[config.mk]
export PLATFORM = ihp-sg13g2
export DESIGN_NAME = neuron_mac_unit
export DESIGN_NICKNAME = d
export VERILOG_FILES = /design/src/rtl/neuron_pkg.sv /design/src/rtl/neuron_act.sv /design/src/rtl/neuron_mac_unit.sv
export SDC_FILE = /design/constraint.sdc
export NUM_CORES = 1
export LEC_CHECK = 0
export BUFFER_PORTS_ARGS = -buffer_cell sg13g2_buf_2
export CORE_MARGIN = 22
export CORE_UTILIZATION = 64
export CTS_BUF_LIST = sg13g2_buf_16
export CTS_CLUSTER_DIAMETER = 60
export DETAILED_ROUTE_END_ITERATION = 16
export PLACE_DENSITY = 0.83
export REMOVE_ABC_BUFFERS = 1
export SYNTH_ARGS = -nofsm -noshare
export SYNTH_HDL_FRONTEND = slang
export SYNTH_SLANG_ARGS = --single-unit
[constraint.sdc]
create_clock -name clk -period 4.35 [get_ports clk]
set_input_delay 0.2175 -clock clk [delete_from_list [all_inputs] [get_ports clk]]
set_output_delay 0.2175 -clock clk [all_outputs]
set_load 0.02 [all_outputs]
[src/rtl/neuron_pkg.sv]
// Shared types and sizing helpers for the neuron MAC unit.
// Accumulator width and controller state encoding live here.
package neuron_pkg;

    typedef enum logic [1:0] {
        ST_ACC   = 2'd0,
        ST_DRAIN = 2'd1,
        ST_OUT   = 2'd2
    } state_t;

    function automatic int clog2(input int v);
        int r;
        r = 0;
        for (int i = 0; i < 31; i++) begin
            if ((1 << i) < v) r = i + 1;
        end
        return r;
    endfunction

    // Wide enough for N full-scale products plus a bias term.
    function automatic int acc_width(input int dw, input int n);
        return 2 * dw + clog2(n) + 1;
    endfunction

endpackage

[src/rtl/neuron_act.sv]
// Output activation: ReLU for signed operands, pass-through for unsigned.
module neuron_act #(
    parameter int ACC_W  = 19,
    parameter bit SIGNED = 1'b1
) (
    input  logic [ACC_W-1:0] acc,
    output logic [ACC_W-1:0] act
);

    generate
        if (SIGNED) begin : g_relu
            assign act = acc[ACC_W-1] ? '0 : acc;
        end else begin : g_pass
            assign act = acc;
        end
    endgenerate

endmodule

[src/rtl/neuron_mac_unit.sv]
// Streaming N-pair multiply-accumulate neuron with activation output.
// Optional bias input enabled by defining NEURON_BIAS_EN.
module neuron_mac_unit
    import neuron_pkg::*;
#(
    parameter int DATA_W = 8,
    parameter int N      = 4,
    parameter bit SIGNED = 1'b1,
    localparam int ACC_W = acc_width(DATA_W, N)
) (
    input  logic              clk,
    input  logic              rst,
    input  logic              in_valid,
    output logic              in_ready,
    input  logic [DATA_W-1:0] in_data,
    input  logic [DATA_W-1:0] in_weight,
`ifdef NEURON_BIAS_EN
    input  logic [2*DATA_W-1:0] in_bias,
`endif
    output logic              out_valid,
    input  logic              out_ready,
    output logic [ACC_W-1:0]  out_data,
    output logic              busy
);

    localparam int CNT_W = (N > 1) ? clog2(N) : 1;
    localparam int PW    = 2 * DATA_W;

    state_t state, state_nxt;

    logic [CNT_W-1:0]  cnt;
    logic [DATA_W-1:0] a_r, w_r;
    logic              first_r, v1;
    logic [ACC_W-1:0]  acc, acc_nxt, base, prod_ext, act_w, out_r;
    logic [PW-1:0]     a_ext, w_ext, prod;
    logic              accept, last;
    logic              sa, sw, sp;

    assign in_ready = (state == ST_ACC);
    assign accept   = in_valid && (state == ST_ACC);
    assign last     = (cnt == CNT_W'(N - 1));
    assign busy     = (state != ST_ACC) || (cnt != '0);
    assign out_data = out_r;

    // Low half of a 2W x 2W product equals the W x W product in either mode.
    assign sa    = SIGNED && a_r[DATA_W-1];
    assign sw    = SIGNED && w_r[DATA_W-1];
    assign a_ext = {{DATA_W{sa}}, a_r};
    assign w_ext = {{DATA_W{sw}}, w_r};
    assign prod  = a_ext * w_ext;

    assign sp       = SIGNED && prod[PW-1];
    assign prod_ext = {{(ACC_W - PW){sp}}, prod};

`ifdef NEURON_BIAS_EN
    logic [PW-1:0]    bias_r;
    logic             sb;
    logic [ACC_W-1:0] bias_ext;

    assign sb       = SIGNED && bias_r[PW-1];
    assign bias_ext = {{(ACC_W - PW){sb}}, bias_r};
    assign base     = first_r ? bias_ext : acc;

    always_ff @(posedge clk or negedge rst) begin
        if (!rst) begin
            bias_r <= '0;
        end else if (accept && (cnt == '0)) begin
            bias_r <= in_bias;
        end
    end
`else
    assign base = first_r ? '0 : acc;
`endif

    assign acc_nxt = base + prod_ext;

    neuron_act #(
        .ACC_W  (ACC_W),
        .SIGNED (SIGNED)
    ) u_act (
        .acc (acc_nxt),
        .act (act_w)
    );

    always_comb begin
        state_nxt = state;
        out_valid = 1'b0;
        unique case (state)
            ST_ACC: begin
                if (accept && last) state_nxt = ST_DRAIN;
            end
            ST_DRAIN: begin
                state_nxt = ST_OUT;
            end
            ST_OUT: begin
                out_valid = 1'b1;
                if (out_ready) state_nxt = ST_ACC;
            end
            default: begin
                state_nxt = ST_ACC;
            end
        endcase
    end

    always_ff @(posedge clk or negedge rst) begin
        if (!rst) begin
            state <= ST_ACC;
        end else begin
            state <= state_nxt;
        end
    end

    always_ff @(posedge clk or negedge rst) begin
        if (!rst) begin
            cnt     <= '0;
            a_r     <= '0;
            w_r     <= '0;
            first_r <= 1'b0;
            v1      <= 1'b0;
        end else begin
            v1 <= accept;
            if (accept) begin
                a_r     <= in_data;
                w_r     <= in_weight;
                first_r <= (cnt == '0);
                cnt     <= last ? '0 : cnt + CNT_W'(1);
            end
        end
    end

    always_ff @(posedge clk or negedge rst) begin
        if (!rst) begin
            acc <= '0;
        end else if (v1) begin
            acc <= acc_nxt;
        end
    end

    // The final product is still in flight during DRAIN, so latch the
    // activated next-accumulator value rather than acc itself.
    always_ff @(posedge clk or negedge rst) begin
        if (!rst) begin
            out_r <= '0;
        end else if (state == ST_DRAIN) begin
            out_r <= act_w;
        end
    end

endmodule

==> results.yml, run 1 <==
sta:
  slew_headroom: 0.855
  finClkSkew_ps: 13.5
  slew_violations: 0
  finalHoldViolCount: 0
  drv_fanout: 1
  post-route-min-period_ps: 4030
  worstMarginPinSlew_ps: 362
  fin_crit_sh: 0.927
  finalSetupViolations: 0
  fmax_mhz: 248
floorplanning:
  die_h_um: 185
  core_um2: 19700
  core.rowCount: 37
  io-pin-count: 42
  chipWidth_um: 185
  nWellTaps: 0
  dieArea_um2: 34300
  start_util: 0.647
status:
  violations: "max-fanout violations"
  status: "finished, violations left"
grt:
  grtUsagemetal4: 0.000932
  grt.metal2_usage: 0.222
  grt-ovfl-total: 0
  grt_max_degree: 17
  track_usage: 0.0889
  grt_antenna_before_repair: 0
  grt_pass1_vias: 6558
  grt.busiest_layer: "Metal2"
  use_metal3: 0.142
  grt_pass1_wl_um: 36900
cells_and_area:
  nFillCells: 1004
  nNetsFinal: 1087
  area.growth.synth_to_final_pct: 6.88
  stdcell_area_um2: 13600
  diodes: 0
  instances_no_fill: 1070
  drive_gt1_frac: 0.0822
synthesis:
  synthDistinctLibCells: 37
  syn_inst: 999
  avgSynthCellArea_um2: 12.8
  netlist_area_um2: 12800
  ys_seq_area_frac: 0.226
  synth_seq_cells: 59
  ys_warn_count: 1
placed_design:
  post-place-cells: 1041
  gp_congestion: 0.504
  io_buffers: 40
  dp_hpwl_um: 17300
  placed_cell_area_um2: 12800
clock_network:
  insertion_delay_ps: 220
  root_buffer: "buf_16"
  htree_levels: 4
  holdBufCountCts: 0
  clockBufferDepth: 2
  cts_buffers: 17
  cts_tree: "built"
  clk_pin_slew_worst_paths_ps: 20
  cts_sinks: 59
detailed_routing:
  firstDrtPassIters: 4
  drt-initial-drc-count: 376
  post_drt_wl_per_cell_um: 21.3
  antenna_left: 0
  postRouteWirelength_um: 22800
  post-route-drc-count: 0
  vias: 6807
  post_drt_via_cell_ratio: 6.36
setup_path:
  crit_required_ps: 4420
  end_kind: "flop"
  rrSetupSlack_ps: 320
  critPathKind: "reg2reg"
  arrival_ps: 4110
  cp_max_fo: 8
  crit_path_start_kind: "flop"
flow_run:
  maxCapViolCount: 0
worst_hold_path:
  hold_class: "in2reg"
[worst max-delay path, cell delays in order, from the launching register on]
cell,delay [ps]
dfrbpq_1,250
buf_1,190
nand2_1,160
nor2_1,90
or2_1,110
xnor2_1,170
xor2_1,230
xnor2_1,210
a21o_1,190
nand2b_1,80
a221oi_1,200
o21ai_1,90
buf_2,110
a221oi_1,210
nor3_2,110
xor2_1,150
a221oi_1,370
inv_2,90
nor4_2,130
o21ai_1,80
a221oi_1,140
buf_2,130
buf_8,90
buf_1,120
nand2_2,70
o21ai_1,110
[timing repair]
item	CTS	global route
hold endpoints to repair	0	0
setup buffers	0	7
setup endpoints to repair	0	18
gates resized for setup	0	2
[kinds of logic (layout without fill, tap and decap cells)]
| logic type | Yosys count | in the layout | share of synthesized area |
|---|---|---|---|
| buffers and inverters | 114 | 185 | 0.0934 |
| AND/OR/NAND/NOR | 421 | 421 | 0.286 |
| flip-flops | 59 | 59 | 0.226 |
| AO/OA/AOI/OAI | 231 | 231 | 0.187 |
| multiplexers | 32 | 32 | 0.0455 |
| other | 1 | 1 | 0.000569 |
| XOR/XNOR | 141 | 141 | 0.160 |
[final cells by class]
cell class,instances,area (um^2),area share
multi-input cells,825,8690,0.637
flip-flops and latches,59,2890,0.212
repair buffers,137,1120,0.0818
clock buffers,17,771,0.0565
inverters,26,143,0.0105
clock inverters,5,27.2,0.00200
tie cells,1,7.26,0.000532
[metrics by stage]
step           hold WS [ps]  TNS, ps   util  worst slack, ps
6_report                163        0  0.691              317
3_3_place_gp            272        0  0.647              379
3_5_place_dp            275        0  0.647              196
2_1_floorplan           262        0      -             82.4
4_1_cts                 144        0  0.688              162
5_1_grt                 126   -0.220  0.691           -0.220
[path summary, 6_finish.rpt]
kind                                         start                        to  depth (start not counted)
hold / removal                          in_data[0]        a_r[0]$_DFFE_PN0P_                          3
hold reg to reg            out_data[0]$_DFFE_PN0P_   out_data[0]$_DFFE_PN0P_                          2
max in group asynchronous                      rst  out_data[17]$_DFFE_PN0P_                          5
setup reg to reg                w_r[2]$_DFFE_PN0P_  out_data[14]$_DFFE_PN0P_                         25
setup / recovery                w_r[2]$_DFFE_PN0P_  out_data[14]$_DFFE_PN0P_                         25
min in group asynchronous                      rst        a_r[1]$_DFFE_PN0P_                          1
[Yosys cell counts]
cell | n | area [um^2]
nor4_2 | 1 | 21.8
tielo | 1 | 7.26
a22oi_1 | 23 | 250
nand3_1 | 30 | 272
buf_2 | 20 | 181
inv_1 | 25 | 136
and3_1 | 7 | 88.9
a21o_1 | 32 | 406
nand2b_2 | 3 | 43.5
and4_1 | 3 | 43.5
a21o_2 | 1 | 14.5
nand3b_1 | 4 | 50.8
dfrbpq_1 | 59 | 2890
and2_1 | 30 | 272
nor3_2 | 1 | 16.3
nand2_2 | 14 | 152
mux2_1 | 32 | 581
buf_1 | 43 | 312
a21oi_1 | 56 | 508
inv_2 | 1 | 7.26
xor2_1 | 37 | 537
or2_1 | 23 | 209
nand4_1 | 20 | 218
nor2b_1 | 21 | 191
o21ai_1 | 95 | 862
or4_1 | 3 | 43.5
nand2_1 | 131 | 951
nor4_1 | 7 | 76.2
or3_1 | 6 | 76.2
xnor2_1 | 104 | 1510
buf_8 | 11 | 259
nor2_1 | 72 | 523
buf_4 | 11 | 160
buf_16 | 3 | 136
nand2b_1 | 30 | 272
a221oi_1 | 24 | 348
nor3_1 | 15 | 136
[state kept, by name, indices dropped and copies added, names as in the netlist]
register / cells
first_r: 1
acc: 19
v1: 1
cnt: 2
out_data: 18
state: 2
w_r: 8
a_r: 8
[per-layer routing]
layer,routed length (um),up-vias
Metal5,15,-
Metal2,11800,3031
Metal1,-,3564
Metal3,9990,210
Metal4,994,2
[cell usage in the layout, fill, tap and decap left out, types with 32 or more instances in the layout]
| master | n |
|---|---|
| nand2_1 | 131 |
| xnor2_1 | 104 |
| o21ai_1 | 95 |
| buf_1 | 89 |
| nor2_1 | 72 |
| dfrbpq_1 | 59 |
| a21oi_1 | 55 |
| buf_2 | 45 |
| xor2_1 | 37 |
| a21o_1 | 32 |
| mux2_1 | 32 |
Power of run 1 is not shown: default switching activity piles up to over one toggle a cycle in this logic, so the estimate is an artifact.
==> run 2, diff against run 1 <==
- SYNTH_HIERARCHICAL: default -> 1
==> run 2 against run 1 <==
Effect of this change: the run still ends with max-fanout violations unresolved; cell count is 7.0% higher; clock skew is 9.7 ps lower; via count is 7.8% higher; setup slack worse by 150 ps; wire length is 11% higher; cell area is 7.2% higher; critical path type unchanged; critical endpoint is now out_data[1]$_DFFE_PN0P_; largest cell class unchanged.
==> results.yml, run 2 <==
setup_path:
  critPathKind: "reg2reg"
  end_kind: "flop"
  crit_path_top_delay_cell: "a221oi_1"
  crit_required_ps: 4440
  crit_path_start_kind: "flop"
  cp_common_cell: "xnor2_1"
  arrival_ps: 4270
  cp_num_buf_inv: 6
  cp_max_fo: 8
  cpPeakStageDelay_ps: 240
  crit_family: "simple AND/OR/NAND/NOR gates"
synthesis:
  netlist.area_leader.share: 0.221
  ys_warn_count: 4
  yosysTopAreaCell: "dfrbpq_1"
  synth_seq_cells: 60
  synth_flop_cell: "dfrbpq_1"
  avgSynthCellArea_um2: 13.0
  synthTopCellsByArea: "dfrbpq_1 (22%), xnor2_1 (11%), o21ai_1 (7.3%)"
  ys_seq_area_frac: 0.221
  netlist_area_um2: 13300
  synth_most_common_cell: "nand2_1"
  synthTopCellsByCount: "nand2_1 (127), o21ai_1 (107), xnor2_1 (104)"
  synthDistinctLibCells: 40
  syn_inst: 1024
detailed_routing:
  postRouteWirelength_um: 25300
  antenna_left: 0
  wl_metal2_um: 13400
  post_drt_wl_per_cell_um: 22.1
  post_drt_via_cell_ratio: 6.41
  wl_metal4_um: 1520
  post-route-drc-count: 0
  firstDrtPassIters: 5
  metal3_length_um: 10300
  drt-initial-drc-count: 458
  vias: 7339
status:
  violations: "max-fanout violations"
  status: "finished, violations left"
grt:
  grt_pass1_wl_um: 39900
  grt-ovfl-total: 0
  track_usage: 0.0909
  grt_max_degree: 17
  grt_antenna_before_repair: 0
  grt_pass1_vias: 6743
sta:
  worstMarginPinSlew_ps: 396
  finalHoldViolCount: 0
  post-route-min-period_ps: 4180
  finClkSkew_ps: 3.82
  drv_fanout: 1
  fmax_mhz: 239
  finalSetupViolations: 0
  slew_violations: 0
  slew_headroom: 0.842
  fin_crit_sh: 0.962
clock_network:
  cts_tree: "built"
  holdBufCountCts: 0
  clockBufferDepth: 2
  insertion_delay_ps: 210
  root_buffer: "buf_16"
  clk_pin_slew_worst_paths_ps: 20
  htree_levels: 4
  cts_sinks: 60
  cts_buffers: 17
floorplanning:
  io-pin-count: 42
  nWellTaps: 0
  core.rowCount: 38
  start_util: 0.644
  core_um2: 20700
  die_h_um: 188
  dieArea_um2: 35500
  chipWidth_um: 188
worst_hold_path:
  hold_class: "in2reg"
cells_and_area:
  regArea_um2: 2960
  diodes: 0
  multi_input_area_um2: 9160
  final_common_cell: "nand2_1"
  nNetsFinal: 1163
  nFillCells: 965
  drive_gt1_frac: 0.120
  fin_util: 0.707
  area.growth.synth_to_final_pct: 9.68
  layout_common_cells: "nand2_1 (126), buf_1 (108), o21ai_1 (107)"
placed_design:
  gp_congestion: 0.495
  io_buffers: 41
  dp_hpwl_um: 19000
flow_run:
  maxCapViolCount: 0
## run 2: worst register-to-register path: cells and delay by family, from the launching register on
| family | cells | stage delay [ps] |
|---|---|---|
| multiplexers | 1 | 110 |
| AO/OA/AOI/OAI | 5 | 660 |
| flip-flops | 1 | 230 |
| AND/OR/NAND/NOR | 11 | 1320 |
| XOR/XNOR | 6 | 920 |
| buffers and inverters | 6 | 840 |
## run 2: what timing repair did
item	4_1_cts	5_1_grt
resized for setup	0	30
setup endpoints to repair	0	18
setup buffers	0	40
## run 2: worst paths after layout
kind                               startpoint                       end  slack [ps]  cells after the start
min                              in_weight[1]        w_r[1]$_DFFE_PN0P_         170                      3
min in group asynchronous                 rst  out_data[16]$_DFFE_PN0P_         400                      2
max reg2reg                w_r[3]$_DFFE_PN0P_   out_data[1]$_DFFE_PN0P_         170                     29
max in group asynchronous                 rst        w_r[5]$_DFFE_PN0P_        3210                      5
min reg2reg                cnt[1]$_DFFE_PN0P_        cnt[1]$_DFFE_PN0P_         290                      1
max                        w_r[3]$_DFFE_PN0P_   out_data[1]$_DFFE_PN0P_         170                     29
## run 2: layout make-up
class / instances / share of cell area
clock buffer: 17 / 0.0527
clock inverter: 4 / 0.00149
inverter: 38 / 0.0145
multi-input combinational: 846 / 0.627
sequential: 60 / 0.202
tie: 1 / 0.000496
timing repair buffer: 179 / 0.102
## run 2: stage by stage
stage	setup TNS, ps	worst slack, ps	area (um^2)	instances	hold WS, ps
2_1_floorplan	-3040	-189	12300	945	269
3_3_place_gp	0	212	13400	1084	281
3_5_place_dp	0	65.4	13400	1084	286
4_1_cts	0	8.91	14200	1105	157
5_1_grt	-972	-102	14600	1145	165
6_report	0	167	14600	1145	171
## run 2: per-layer routing
metal | vias to the layer above | GRT usage | part of all wire
Metal1 | 3766 | - | -
Metal4 | 2 | 0.000503 | 0.060
Metal5 | - | 0 | 0.00087
Metal3 | 288 | 0.135 | 0.41
Metal2 | 3283 | 0.241 | 0.53
## run 2: cell families (layout without fill, tap and decap cells)
group                  after synthesis  after routing  share of synthesized area
XOR/XNOR                           142            142                      0.155
buffers and inverters              117            238                     0.0927
AO/OA/AOI/OAI                      241            241                      0.185
flip-flops                          60             60                      0.221
other                                1              1                   0.000544
AND/OR/NAND/NOR                    410            410                      0.274
multiplexers                        53             53                     0.0721
Power of run 2 is left out for the same reason.
